--- src/rtl/streebog_msg_pad.sv ---
`default_nettype none
// ==========================================================================
// Module   : streebog_msg_pad
// Function : 64-bit word stream to 512-bit Streebog blocks with GOST padding
// Revision : 1.0
// ==========================================================================
module streebog_msg_pad #(
  parameter int WORD_W = 64,
  parameter int BLK_W  = 512
) (
  input  logic              clk,
  input  logic              rst,
  input  logic              in_valid,
  output logic              in_ready,
  input  logic [WORD_W-1:0] in_data,
  input  logic              in_last,
  input  logic [3:0]        in_nbytes,
  output logic              blk_valid,
  input  logic              blk_ready,
  output logic [BLK_W-1:0]  blk_data,
  output logic [9:0]        blk_nbits,
  output logic              blk_last
);

  typedef enum logic [1:0] {
    S_FILL     = 2'd0,
    S_EMIT     = 2'd1,
    S_EMIT_PAD = 2'd2
  } state_t;

  localparam logic [BLK_W-1:0] C_PAD_BLK  = {{(BLK_W-1){1'b0}}, 1'b1};
  localparam logic [9:0]       C_FULL_BIT = 10'd512;

  state_t              r_state;
  logic [BLK_W-1:0]    r_buf;
  logic [2:0]          r_widx;
  logic [6:0]          r_bcnt;
  logic                r_pad_pending;
  logic [9:0]          r_nbits;
  logic                r_last;

  state_t              w_state_nxt;
  logic [BLK_W-1:0]    w_buf_nxt;
  logic [2:0]          w_widx_nxt;
  logic [6:0]          w_bcnt_nxt;
  logic                w_pad_nxt;
  logic [9:0]          w_nbits_nxt;
  logic                w_last_nxt;

  logic [3:0]          w_nb;
  logic [WORD_W-1:0]   w_word;
  logic [6:0]          w_bcnt_sum;
  logic                w_in_hs;
  logic                w_blk_hs;

  assign in_ready  = (r_state == S_FILL) & ~rst;
  assign blk_valid = (r_state != S_FILL);
  assign blk_data  = r_buf;
  assign blk_nbits = r_nbits;
  assign blk_last  = r_last;

  assign w_in_hs  = in_valid & in_ready;
  assign w_blk_hs = blk_valid & blk_ready;

  // Byte count of this word: always 8 unless it closes the message.
  always_comb begin
    w_nb = 4'd8;
    if (in_last && (in_nbytes < 4'd8)) begin
      w_nb = in_nbytes;
    end
  end

  assign w_bcnt_sum = r_bcnt + {3'b000, w_nb};

  genvar k;
  generate
    for (k = 0; k < 8; k++) begin : g_mask
      assign w_word[8*k +: 8] = (w_nb > 4'(k)) ? in_data[8*k +: 8] : 8'h00;
    end
  endgenerate

  always_comb begin
    w_state_nxt = r_state;
    w_buf_nxt   = r_buf;
    w_widx_nxt  = r_widx;
    w_bcnt_nxt  = r_bcnt;
    w_pad_nxt   = r_pad_pending;
    w_nbits_nxt = r_nbits;
    w_last_nxt  = r_last;
    case (r_state)
      S_FILL: begin
        if (w_in_hs) begin
          w_buf_nxt[{r_widx, 6'b000000} +: WORD_W] = w_word;
          w_bcnt_nxt = w_bcnt_sum;
          w_widx_nxt = r_widx + 3'd1;
          if (in_last) begin
            w_state_nxt = S_EMIT;
            if (w_bcnt_sum[6]) begin
              // Exactly 64 bytes: the marker needs a block of its own.
              w_nbits_nxt = C_FULL_BIT;
              w_last_nxt  = 1'b0;
              w_pad_nxt   = 1'b1;
            end else begin
              w_buf_nxt[{w_bcnt_sum[5:0], 3'b000} +: 8] = 8'h01;
              w_nbits_nxt = {w_bcnt_sum, 3'b000};
              w_last_nxt  = 1'b1;
            end
          end else if (r_widx == 3'd7) begin
            w_state_nxt = S_EMIT;
            w_nbits_nxt = C_FULL_BIT;
            w_last_nxt  = 1'b0;
          end
        end
      end
      S_EMIT: begin
        if (w_blk_hs) begin
          if (r_pad_pending) begin
            w_state_nxt = S_EMIT_PAD;
            w_pad_nxt   = 1'b0;
            w_buf_nxt   = C_PAD_BLK;
            w_nbits_nxt = 10'd0;
            w_last_nxt  = 1'b1;
          end else begin
            w_state_nxt = S_FILL;
            w_buf_nxt   = '0;
            w_widx_nxt  = 3'd0;
            w_bcnt_nxt  = 7'd0;
            w_nbits_nxt = 10'd0;
            w_last_nxt  = 1'b0;
          end
        end
      end
      S_EMIT_PAD: begin
        if (w_blk_hs) begin
          w_state_nxt = S_FILL;
          w_buf_nxt   = '0;
          w_widx_nxt  = 3'd0;
          w_bcnt_nxt  = 7'd0;
          w_nbits_nxt = 10'd0;
          w_last_nxt  = 1'b0;
        end
      end
      default: begin
        w_state_nxt = S_FILL;
      end
    endcase
  end

  always_ff @(posedge clk) begin
    if (rst) begin
      r_state       <= S_FILL;
      r_buf         <= '0;
      r_widx        <= 3'd0;
      r_bcnt        <= 7'd0;
      r_pad_pending <= 1'b0;
      r_nbits       <= 10'd0;
      r_last        <= 1'b0;
    end else begin
      r_state       <= w_state_nxt;
      r_buf         <= w_buf_nxt;
      r_widx        <= w_widx_nxt;
      r_bcnt        <= w_bcnt_nxt;
      r_pad_pending <= w_pad_nxt;
      r_nbits       <= w_nbits_nxt;
      r_last        <= w_last_nxt;
    end
  end

endmodule
`default_nettype wire
--- config.mk ---
export PLATFORM = asap7
export DESIGN_NAME = streebog_msg_pad
export DESIGN_NICKNAME = d
export VERILOG_FILES = /design/src/rtl/streebog_msg_pad.sv
export SDC_FILE = /design/constraint.sdc
export NUM_CORES = 1
export LEC_CHECK = 0
export ABC_AREA = 1
export ABC_CLOCK_PERIOD_IN_PS = 450
export BUFFER_PORTS_ARGS = -buffer_cell BUFx2_ASAP7_75t_R
export CAP_MARGIN = 0
export CORE_MARGIN = 1.5
export CORE_UTILIZATION = 58
export CORNER = BC
export DETAILED_ROUTE_END_ITERATION = 6
export PLACE_DENSITY = 0.93
export SYNTH_ARGS = -nofsm -noshare
export SYNTH_HDL_FRONTEND = slang
export SYNTH_SLANG_ARGS = --single-unit
--- constraint.sdc ---
# times in ps, capacitances in fF
create_clock -name clk -period 450 [get_ports clk]
set_clock_uncertainty 10 [all_clocks]
set_input_delay 90 -clock clk [delete_from_list [all_inputs] [get_ports clk]]
set_output_delay 90 -clock clk [all_outputs]
set_load 2 [all_outputs]
Word level (Yosys, flattened, before mapping)
Cells that the tools add are included.
Widths: inputs -> output; s select.
{"block": "totals", "regBits": 536, "latchBits": 0, "ramBits": 0, "mem_bits_ro": 0, "in_bits": 73, "output_inout_bits": 525, "word_cells": 105, "mem_count": 0}
{"block": "classes", "n_addsub": 4, "mul": 0, "div": 0, "magnitude_cmp": 9, "n_eq_ne": 11, "n_shift": 4, "muxes": 53, "n_bitwise": 4, "n_reduce_logical": 13}
{"cell": "$mux 512", "n": 5}
{"cell": "$pmux 512 s3", "n": 1}
{"cell": "$bwmux 512", "n": 2}
{"cell": "$shift 64x11->512 const A", "n": 1}
{"cell": "$shift 8x11->512 const A", "n": 1}
{"cell": "$shiftx 64x11->512", "n": 1}
{"cell": "$shiftx 8x11->512 const A", "n": 1}
{"cell": "$mux 8", "n": 8}
{"cell": "$mux 10", "n": 5}
{"cell": "$mux 7", "n": 4}
{"cell": "$neg 9->11", "n": 2}
{"cell": "$pmux 7 s3", "n": 1}
{"cell": "$pmux 10 s2", "n": 1}
{"cell": "$gt 4x3->1 const B", "n": 4}
{"cell": "$reduce_and 5->1", "n": 3}
{"cell": "$mux 2", "n": 6}
{"cell": "$mux 3", "n": 4}
{"cell": "$ne 2x2->1 const B", "n": 6}
{"cell": "$reduce_and 4->1", "n": 3}
{"cell": "$mux 1", "n": 11}
{"cell": "$pmux 3 s3", "n": 1}
{"cell": "$gt 4x1->1 const B", "n": 2}
{"cell": "$gt 4x2->1 const B", "n": 2}
{"cell": "$add 7x4->7", "n": 1}
{"cell": "18 further kinds", "n": 22}

Logic depth before layout (Yosys ltp)
Gate-level depths: netlist of run 1.
{"block": "depth", "ltp_word": 12, "mapped_depth": 17, "mapped_depth_nobuf": 15}

Worst setup path before layout of run 1
No wires, ideal clock.
{"block": "synth_timing", "path_kind": "in2reg", "from": "input in_last", "to": "register r_buf[169], in the netlist blk_data[169]", "setup_ps": 14.7, "arrival_time_ps": 409.9, "required_time_ps": 425.3, "path_slack_ps": 15.4, "path_stages": 17, "n_path_buf": 2, "path_cell_list": "BUFx4f > INVx3 > NOR2x2 > NAND3x2 > FAx1 > AOI21x1 > INVx1 > AOI21x1 > OAI21x1 > NAND2x1 > NAND2x2 > BUFx12f > NAND2x2 > INVx2 > AOI21x1 > NAND2x1 > AOI21x1"}
{"block": "synth_between", "elab_chain_len": 11, "elab_cells_between_ends": 29, "classes_between": "add/sub: 2; order compare: 8; shift: 3; mux: 15; reduce/logical: 1"}
{"element": "from (decl)", "line_no": "16", "source": "input logic in_last,"}
{"element": "branches (longest 8 deep; another with $neg 9->11)"}
{"element": "$mux 512 *", "line_no": "96", "source": "if (in_last) begin"}
{"element": "$mux 512 *", "line_no": "92", "source": "if (w_in_hs) begin"}
{"element": "$pmux 512 s3 *", "line_no": "90", "source": "case (r_state)"}
{"element": "to (signal assigned)", "line_no": "160", "source": "r_buf <= w_buf_nxt;"}
{"element": "to (decl)", "line_no": "35", "source": "logic [BLK_W-1:0] r_buf;"}
Every way passes the cells marked *. The select of a mux whose other input is x is not followed.
A chain may end at the register's enable or synchronous reset.

Worst setup path after layout of run 1
{"block": "layout_timing", "from": "register r_bcnt[0]", "to": "register r_buf[20], in the netlist blk_data[20]"}
{"block": "layout_between", "elab_chain_len": 8, "elab_cells_between_ends": 9, "classes_between": "add/sub: 2; shift: 2; mux: 5"}
{"element": "from (decl)", "line_no": "37", "source": "logic [6:0] r_bcnt;"}
{"element": "from (signal assigned)", "line_no": "162", "source": "r_bcnt <= w_bcnt_nxt;"}
{"element": "$add 7x4->7 *", "line_no": "73", "source": "assign w_bcnt_sum = r_bcnt + {3'b000, w_nb};"}
{"element": "$neg 9->11", "line_no": "104", "source": "w_buf_nxt[{w_bcnt_sum[5:0], 3'b000} +: 8] = 8'h01;"}
{"element": "$shiftx 8x11->512 or $shift 8x11->512 (tied branches)", "line_no": "104"}
{"element": "$bwmux 512", "line_no": "104"}
{"element": "$mux 512 *", "line_no": "98", "source": "if (w_bcnt_sum[6]) begin"}
{"element": "$mux 512 *", "line_no": "96"}
{"element": "$mux 512 *", "line_no": "92"}
{"element": "$pmux 512 s3 *", "line_no": "90"}
Mark *: on every way between the ends. The rest lies on a longest branch, timed or not. The select of a mux whose other input is x is not followed.

==> results_dict.tcl, run 1 <==
set metrics [dict create \
    grt_start_max_net_pins 140 \
    drive_gt1_share_pct 21.3 \
    synthDominantAreaCellType "DFFHQNx1" \
    place.gp.congestion 0.606 \
    power_mw 6.39 \
    floorplan.die_area_sq_um 1040 \
    netlist_area_sq_um 494 \
    grt_first_pass_wirelength_microns 21800 \
    setup_total_negative_slack_ps 0 \
    placement_rows 107 \
    sum_of_overflow_across_all_layers_after_global_routing 0 \
    timing_worst_slew_pin_value_ps 292 \
    initial_utilization_pct 58.7 \
    hold-path-cell-count 2 \
    cp_max_fo 15 \
    synthDistinctLibCells 32 \
    route.m3.wl_microns 7460 \
    portion_of_the_clock_cycle_consumed_by_the_worst_path_in_the_final_layout_pct 89.1 \
    dp_hpwl_microns 11100 \
    min_delay_path_class "in -> reg" \
    synthArstFlopShare_pct 0 \
    worst_hold_path.endpoint "blk_data[87]$_SDFFE_PP0P_" \
    most_frequent_cells_in_the_layout "852 x NAND2x1, 629 x AO21x1, 597 x BUFx2, 577 x INVx1, 548 x AOI21x1" \
    startpoint_type "register" \
    layout.cells.most_common "NAND2x1" \
    postLayoutCoreUtil_pct 64.6 \
    antenna_cells 0 \
    reg2reg_to "blk_data[20]$_SDFFE_PP0P_" \
    powerDensity_nw_per_um2 11700 \
    die_y_microns 32.2 \
    antenna_left 0 \
    sequential_share_of_the_synthesized_area_pct 31.5 \
    max_slew_violation_count 0 \
    cap_viol_max_count 0 \
    synthesis.instances 4408 \
    synth_top_flop_cell "DFFHQNx1" \
    drt-m2-wl_microns 4530 \
    clk_slew_on_worst_s_h_paths_ps 19 \
    r2r_cells 13 \
    cts_hold_repair.buffers 0 \
    first_pass_iters 5 \
    number_of_warning_messages_in_the_yosys_log 1 \
    r2r_slack_ps 49 \
    ys_seq_elements 533 \
    clock_sink_count 533 \
    crit_type "reg -> reg" \
    post_cts.resized_instances 0 \
    finalWirelength_microns 15200 \
    total_track_usage_pct 16.9 \
    hp-start "rst" \
    htree_num_levels 1 \
    tritoncts.num_buffers 29 \
    slew_limit_headroom_pct 8.89 \
    setup_viol 0 \
    drt-initial-drc-count 1260 \
    io_buffers 594 \
    run_status "complete, no violations" \
    timing.critical_path.arrival_ps 452 \
    synth_area_per_cell_sq_um 0.112 \
    grt_pass1_vias 35900 \
    highest_layer "M6" \
    cts.repair_timing.setup_buffer_count 0 \
    power.static_leakage_nw 365 \
    vias_per_cell 8.15 \
    ports_placed_on_the_boundary 598 \
    num-nets-final 4877 \
    ctsLongestPathBuffers 3 \
    critical_path_required_ps 501 \
    dieWidth_microns 32.2 \
    unrepaired_setup_endpoints_after_global_routing "no" \
    avgRoutedWirePerCell_microns 2.98 \
    worstSkewPairLatency_ps 79 \
    regToRegStartpoint "r_bcnt[0]$_SDFFE_PP0P_" \
    hold_viol_final 0 \
    core_area_sq_um 842 \
    vdd_ir_drop_max_mv 6.40 \
    synth_top_area_share_pct 31.5 \
    kind_of_end_point_of_the_critical_path "register" \
    route.detailed.drc 0 \
    synth_top_area_cells "DFFHQNx1 31%, NAND2x1 15%, AOI21x1 13%" \
    clock.fmax_ghz 2.50 \
    cts_tree "built" \
    via_count 41500 \
    finalCriticalPeriod_ps 401 \
    cts_root_buf "BUFx8" \
    m4_wirelength_microns 2290 \
    syn2layout_area_growth_pct 10.2 \
]
## power breakdown
| part | switching [mW] | internal (mW) |
|---|---|---|
| sequential | 0.113 | 2.09 |
| clock | 0.697 | 0.735 |
| combinational | 1.92 | 0.834 |
| total | 2.73 | 3.66 |
## Yosys cell counts, types with 3 or more instances
cell / instances
AND2x2: 61
AND3x1: 48
AO21x1: 629
AO32x1: 5
AOI21x1: 548
BUFx2: 299
BUFx3: 22
BUFx4f: 3
BUFx6f: 3
DFFHQNx1: 533
INVx1: 588
INVx2: 4
NAND2x1: 852
NAND2x2: 9
NAND3x1: 6
NAND3x2: 3
NOR2x1: 389
OA211x2: 154
OA21x2: 27
OAI21x1: 204
XOR2x2: 7
## layer usage
metal  GRT usage, %  vias to the layer above
M6                0                        0
M2             35.6                    21900
M1                -                    14900
M7                0                        -
M5             5.33                        6
M3             35.2                     4043
M4             5.92                      627
## critical path, stage by stage, from the launching register on
cell and delay [ps]:
DFFHQNx1 47, INVx1 18, NAND3x2 20, FAx1 35
NAND3x2 26, OAI21x1 21, XOR2x2 44, NOR2x1 24
NAND2x1 14, AOI21x1 22, BUFx6f 27, AOI21x1 35
NAND2x1 15, AOI21x1 11
## stage by stage
| stage | instances | cell area (sq um) | worst slack, ps | hold WS (ps) |
|---|---|---|---|---|
| final | 5092 | 545 | 49.2 | 23.7 |
| after global routing | 5092 | 545 | 39.7 | 18.9 |
| after CTS | 5091 | 544 | 55.9 | 20.4 |
| after detailed placement | 5039 | 531 | 2.01 | 30.5 |
| after global placement | 5039 | 531 | 7.72 | 30.6 |
| after floorplan | 4410 | 494 | 15.4 | 29.0 |
## state kept, by name (all words and copies together), names as in the netlist
| name | flops |
|---|---|
| r_state | 2 |
| blk_nbits | 7 |
| blk_data | 512 |
| r_pad_pending | 1 |
| r_widx | 3 |
| blk_last | 1 |
| r_bcnt | 7 |
## area by class of cell
class | count | area (sq um)
Clock buffer | 42 | 11.4
Clock inverter | 10 | 1.66
Fill cell | 4296 | 298
Inverter | 595 | 26.4
Multi-Input combinational cell | 2951 | 288
Sequential cell | 533 | 155
Tap cell | 268 | 7.81
Tie cell | 3 | 0.131
Timing Repair Buffer | 690 | 53.8
## cells by family (layout without fill, tap and decap cells)
logic type / Yosys count / count (layout) / synth area share [%]
simple gates: 1372 / 1372 / 24.6
fa+ha+maj: 1 / 1 / 0.0413
xor+xnor: 8 / 8 / 0.260
buf+inv: 923 / 1337 / 10.3
flops: 533 / 533 / 31.5
other cells: 1 / 3 / 0.00885
compound gates: 1570 / 1570 / 33.3
## worst max-delay path by stage
stage                            from                    endpoint  slack [ps]  cells after the start
3_5_place_dp                  in_last   blk_data[35]$_SDFFE_PP0P_           2                     15
6_report       r_bcnt[0]$_SDFFE_PP0P_   blk_data[20]$_SDFFE_PP0P_          49                     13
3_3_place_gp                  in_last   blk_data[36]$_SDFFE_PP0P_           8                     16
4_1_cts        r_bcnt[0]$_SDFFE_PP0P_   blk_data[20]$_SDFFE_PP0P_          56                     13
2_1_floorplan                 in_last  blk_data[169]$_SDFFE_PP0P_          15                     17
5_1_grt        r_bcnt[0]$_SDFFE_PP0P_   blk_data[70]$_SDFFE_PP0P_          40                     13
Power figures use the tool's default switching activity.
==> run 2, diff against run 1 <==
--- a/config.mk
+++ b/config.mk
@@ -13,7 +13,9 @@
 export CORE_UTILIZATION = 58
 export CORNER = BC
 export DETAILED_ROUTE_END_ITERATION = 6
+export GPL_TIMING_DRIVEN = 0
 export PLACE_DENSITY = 0.93
+export SLEW_MARGIN = 25
 export SYNTH_ARGS = -nofsm -noshare
 export SYNTH_HDL_FRONTEND = slang
 export SYNTH_SLANG_ARGS = --single-unit
==> results_dict.tcl, run 2 (same netlist as run 1, synthesis figures left out) <==
set metrics [dict create \
    multi_input_area_sq_um 288 \
    cts.repair_timing.setup_buffer_count 0 \
    clk_slew_on_worst_s_h_paths_ps 15 \
    largest_register_ffs 512 \
    htree_num_levels 1 \
    floorplan.die_area_sq_um 1040 \
    place.gp.congestion 0.670 \
    vias_per_cell 8.41 \
    drive_gt1_share_pct 24.5 \
    power.static_leakage_nw 373 \
    startpoint_type "register" \
    layout.cells.non_filler 5319 \
    antenna_left 0 \
    clkPwrFrac_pct 21.5 \
    most_frequent_cells_in_the_layout "892 x BUFx2, 852 x NAND2x1, 629 x AO21x1, 588 x INVx1, 548 x AOI21x1" \
    seq_power_share_pct 33.5 \
    post_cts.resized_instances 0 \
    core_area_sq_um 842 \
    hold_viol_final 0 \
    slew_limit_headroom_pct 56.6 \
    ports_placed_on_the_boundary 598 \
    cts_hold_repair.buffers 0 \
    total_track_usage_pct 19.7 \
    place_worst_setup_slack_ps -43.9 \
    cts_root_buf "BUFx8" \
    setup_total_negative_slack_ps 0 \
    nFillCells 4172 \
    sum_of_overflow_across_all_layers_after_global_routing 0 \
    setup_viol 0 \
    via_count 44700 \
    timing_worst_slew_pin_value_ps 139 \
    cp_max_fo 8 \
    number_of_cells_after_detailed_placement 5268 \
    dp_hpwl_microns 14000 \
    timing.final.ws_setup_ps 14.4 \
    detailed_place.area_sq_um 545 \
    vdd_ir_drop_max_mv 6.05 \
    finalCriticalPeriod_ps 436 \
    powerDensity_nw_per_um2 11800 \
    drt-initial-drc-count 995 \
    run_status "complete, no violations" \
    worstSkewPairLatency_ps 83 \
    crit_type "reg -> reg" \
    placement_rows 107 \
    cts_tree "built" \
    grt_first_pass_wirelength_microns 24600 \
    layout.cells.most_common "BUFx2" \
    tritoncts.num_buffers 28 \
    kind_of_end_point_of_the_critical_path "register" \
    layout.area.seq_sq_um 155 \
    portion_of_the_clock_cycle_consumed_by_the_worst_path_in_the_final_layout_pct 96.8 \
    timing.critical_path.arrival_ps 490 \
    clock_sink_count 533 \
    initial_utilization_pct 58.7 \
    syn2layout_area_growth_pct 12.8 \
    dieWidth_microns 32.2 \
    sw_frac_of_total_pct 44.0 \
    critical_path_required_ps 505 \
    clock.fmax_ghz 2.30 \
    postLayoutCellArea_sq_um 557 \
    first_pass_iters 5 \
    min_delay_path_class "in -> reg" \
    power.internal_mw 3.67 \
    comb_power_share_pct 45.0 \
    max_slew_violation_count 0 \
    finalWirelength_microns 17800 \
    power_switching_mw 2.89 \
    route.detailed.drc 0 \
    antenna_cells 0 \
    cap_viol_max_count 0 \
    die_y_microns 32.2 \
    grt_start_max_net_pins 26 \
    grt_pass1_vias 37700 \
    avgRoutedWirePerCell_microns 3.35 \
    num-nets-final 5104 \
    unrepaired_setup_endpoints_after_global_routing "no" \
    io_buffers 590 \
    ctsLongestPathBuffers 3 \
]
==> run 2: cell count changes in the layout (fill, tap and decap cells not counted), sizes merged <==
cell	previous run	this run
CKINVDC	3	2
BUF	732	959
INV	602	603
==> run 2: power groups by stage <==
stage | clock network [mW] | logic, mW | registers, mW
after floorplan | 0 | 2.24 | 2.25
after global placement | 0 | 2.85 | 2.26
after detailed placement | 0 | 2.87 | 2.26
after CTS | 1.38 | 2.88 | 2.20
after global routing | 1.43 | 3.00 | 2.21
final | 1.41 | 2.95 | 2.20
==> run 2: through the flow <==
stage	total power, mW	utilization, %	hold WS (ps)
global placement	5.11	64.7	30.5
detailed placement	5.14	64.7	32.0
finish	6.56	66.2	30.5
CTS	6.46	66.2	25.2
floorplan	4.49	-	29.0
global route	6.64	66.2	27.9
==> run 2: worst paths after layout <==
kind                                from                    endpoint  slack (ps)  cells past startpoint
setup / recovery  r_bcnt[0]$_SDFFE_PP0P_  blk_data[186]$_SDFFE_PP0P_          14                     14
hold / removal                  in_valid      r_bcnt[2]$_SDFFE_PP0P_          31                      3
setup reg to reg  r_bcnt[0]$_SDFFE_PP0P_  blk_data[186]$_SDFFE_PP0P_          14                     14
hold reg to reg    blk_last$_SDFFE_PP0P_       blk_last$_SDFFE_PP0P_          34                      1
==> run 2: cell type report <==
type | instances | share of cell area (%)
inverter | 595 | 4.70
clock inverter | 10 | 0.243
timing repair buffer | 590 | 7.72
tie | 3 | 0.0235
multi-input combinational | 2951 | 51.6
sequential | 533 | 27.9
clock buffer | 41 | 1.98
buffer | 328 | 4.44
tap | 268 | 1.40
==> run 2: critical path: stages (launching register included) <==
cell and delay (ps):
DFFHQNx1 47, INVx1 18, NAND3x2 20, FAx1 82
AOI21x1 34, INVx1 13, AOI21x1 17, OAI21x1 18
NAND2x1 20, NAND2x2 12, NAND2x1 44, INVx2 22
AOI21x1 33, NAND2x1 12, AOI21x1 11
==> run 2: routing by layer <==
layer  wire [microns]  part of all wire (%)  global-route usage [%]
M4               3710                    21                    11.4
M6                 22                  0.12                       0
M3               8100                    46                    38.4
M5               1080                   6.1                    6.65
M7                 17                 0.095                   0.123
M2               4880                    27                    40.3
==> run 3, diff against run 2 <==
--- a/config.mk
+++ b/config.mk
@@ -9,6 +9,7 @@
 export ABC_CLOCK_PERIOD_IN_PS = 450
 export BUFFER_PORTS_ARGS = -buffer_cell BUFx2_ASAP7_75t_R
 export CAP_MARGIN = 0
+export CORE_ASPECT_RATIO = 1.5
 export CORE_MARGIN = 1.5
 export CORE_UTILIZATION = 58
 export CORNER = BC
==> results_dict.tcl, run 3 (same netlist as run 1, synthesis figures left out) <==
set metrics [dict create \
    power_mw 6.53 \
    timing_worst_slew_pin_value_ps 150 \
    setup_total_negative_slack_ps 0 \
    postLayoutCellArea_sq_um 557 \
    cts_root_buf "BUFx8" \
    hold_viol_final 0 \
    tritoncts.num_buffers 27 \
    r2r_slack_ps 40 \
    place.gp.congestion 0.675 \
    grt_start_max_net_pins 27 \
    powerDensity_nw_per_um2 11700 \
    grt_first_pass_wirelength_microns 24300 \
    power_switching_mw 2.87 \
    cp_max_fo 8 \
    power.static_leakage_nw 373 \
    die_y_microns 38.8 \
    antenna_left 0 \
    timing.critical_path.cells "INVx1 > NAND3x2 > FAx1 > BUFx3 > AOI21x1 > INVx1 > AOI21x1 > OAI21x1 > NAND2x1 > NAND2x2 > NAND2x1 > INVx2 > AOI21x1 > NAND2x1 > AOI21x1" \
    comb_power_share_pct 45.1 \
    avgRoutedWirePerCell_microns 3.35 \
    crit_type "reg -> reg" \
    io_buffers 590 \
    num-nets-final 5105 \
    total_track_usage_pct 19.6 \
    layout.cells.most_common "BUFx2" \
    regToRegStartpoint "r_bcnt[0]$_SDFFE_PP0P_" \
    setup_viol 0 \
    startpoint_type "register" \
    antenna_cells 0 \
    worst_hold_path.endpoint "r_bcnt[4]$_SDFFE_PP0P_" \
    crit_path_max_incr_delay_ps 59 \
    first_pass_iters 4 \
    most_frequent_cells_in_the_layout "892 x BUFx2, 852 x NAND2x1, 629 x AO21x1, 588 x INVx1, 548 x AOI21x1" \
    via_count 44000 \
    critical_path_required_ps 504 \
    r2r_cells 15 \
    grt_pass1_vias 37300 \
    clock_sink_count 533 \
    min_delay_path_class "in -> reg" \
    max_slew_violation_count 0 \
    finalCriticalPeriod_ps 410 \
    clock.fmax_ghz 2.44 \
    portion_of_the_clock_cycle_consumed_by_the_worst_path_in_the_final_layout_pct 91.2 \
    unrepaired_setup_endpoints_after_global_routing "no" \
    finalWirelength_microns 17800 \
    timing.critical_path.arrival_ps 465 \
    clkPwrFrac_pct 21.2 \
    slew_limit_headroom_pct 53.0 \
    initial_utilization_pct 58.7 \
    highest_layer "M7" \
    vias_per_cell 8.28 \
    dieWidth_microns 26.8 \
    hold-path-cell-count 3 \
    seq_power_share_pct 33.7 \
    cap_viol_max_count 0 \
    route.detailed.drc 0 \
    detailed_place.area_sq_um 545 \
    m4_wirelength_microns 3010 \
    kind_of_end_point_of_the_critical_path "register" \
    vdd_ir_drop_max_mv 4.93 \
    drt-initial-drc-count 1006 \
    sw_frac_of_total_pct 44.0 \
    placement_rows 131 \
    drive_gt1_share_pct 24.5 \
    layout.cells.non_filler 5312 \
    number_of_cells_after_detailed_placement 5262 \
    power.internal_mw 3.65 \
    drt-m2-wl_microns 5140 \
    cts_tree "built" \
    cpMostUsedCell "AOI21x1" \
    clk_slew_on_worst_s_h_paths_ps 16 \
    reg2reg_to "blk_data[189]$_SDFFE_PP0P_" \
    htree_num_levels 1 \
    cts_hold_repair.buffers 0 \
    run_status "complete, no violations" \
    hp-start "in_valid" \
    ports_placed_on_the_boundary 598 \
    core_area_sq_um 842 \
    floorplan.die_area_sq_um 1040 \
    syn2layout_area_growth_pct 12.7 \
    slowest_stage "FAx1" \
    dp_hpwl_microns 13900 \
    worstSkewPairLatency_ps 83 \
    largest_register_ffs 512 \
    ctsLongestPathBuffers 3 \
    route.m3.wl_microns 8280 \
    sum_of_overflow_across_all_layers_after_global_routing 0 \
]
==> run 3: power groups by stage <==
stage          sequential, mW  clock [mW]  combinational, mW
2_1_floorplan            2.25           0               2.24
3_3_place_gp             2.26           0               2.85
3_5_place_dp             2.26           0               2.88
4_1_cts                  2.20        1.36               2.89
5_1_grt                  2.21        1.40               3.00
6_report                 2.20        1.38               2.94
==> run 3: what timing repair did <==
| action | in CTS | in global routing |
|---|---|---|
| gates resized for setup | 0 | 0 |
| endpoints found under the setup margin | 0 | 5 |
| setup buffers | 0 | 2 |
==> run 3: cell type report <==
class,instances,area (sq um)
multi-input cells,2951,288
fillers,4473,285
flip-flops and latches,533,155
repair buffers,592,43.2
inverters,595,26.2
plain buffers,328,24.8
clock buffers,41,10.8
well taps,262,7.64
clock inverters,7,1.20
tie cells,3,0.131
==> run 3: worst max-delay path by stage <==
stage,start,end,slack [ps]
floorplan,in_last,blk_data[169]$_SDFFE_PP0P_,15
CTS,r_bcnt[0]$_SDFFE_PP0P_,blk_data[186]$_SDFFE_PP0P_,19
finish,r_bcnt[0]$_SDFFE_PP0P_,blk_data[189]$_SDFFE_PP0P_,40
detailed placement,in_last,blk_data[186]$_SDFFE_PP0P_,-53
global route,r_bcnt[0]$_SDFFE_PP0P_,blk_data[186]$_SDFFE_PP0P_,28
global placement,in_last,blk_data[189]$_SDFFE_PP0P_,-50
==> run 3: worst max-delay path: cells and delay by family (launching register included) <==
| family | cells | cell delay [ps] |
|---|---|---|
| buf+inv | 4 | 71 |
| flops | 1 | 45 |
| simple gates | 5 | 104 |
| fa+ha+maj | 1 | 59 |
| compound gates | 5 | 96 |
==> run 3: metal layers <==
metal / vias up / GRT usage (%)
M1: 15400 / -
M2: 23200 / 39.2
M3: 4700 / 39.2
M4: 708 / 8.65
M5: 18 / 8.47
M6: 10 / 0.0825
M7: - / 0.586
==> run 3: metrics by stage <==
| stage | hold WS [ps] | setup WS [ps] | utilization (%) |
|---|---|---|---|
| 4_1_cts | 26.7 | 19.1 | 66.1 |
| 3_5_place_dp | 31.8 | -53.4 | 64.7 |
| 2_1_floorplan | 29.0 | 15.4 | - |
| 5_1_grt | 26.3 | 27.8 | 66.1 |
| 3_3_place_gp | 30.5 | -50.2 | 64.7 |
| 6_report | 29.3 | 39.5 | 66.1 |
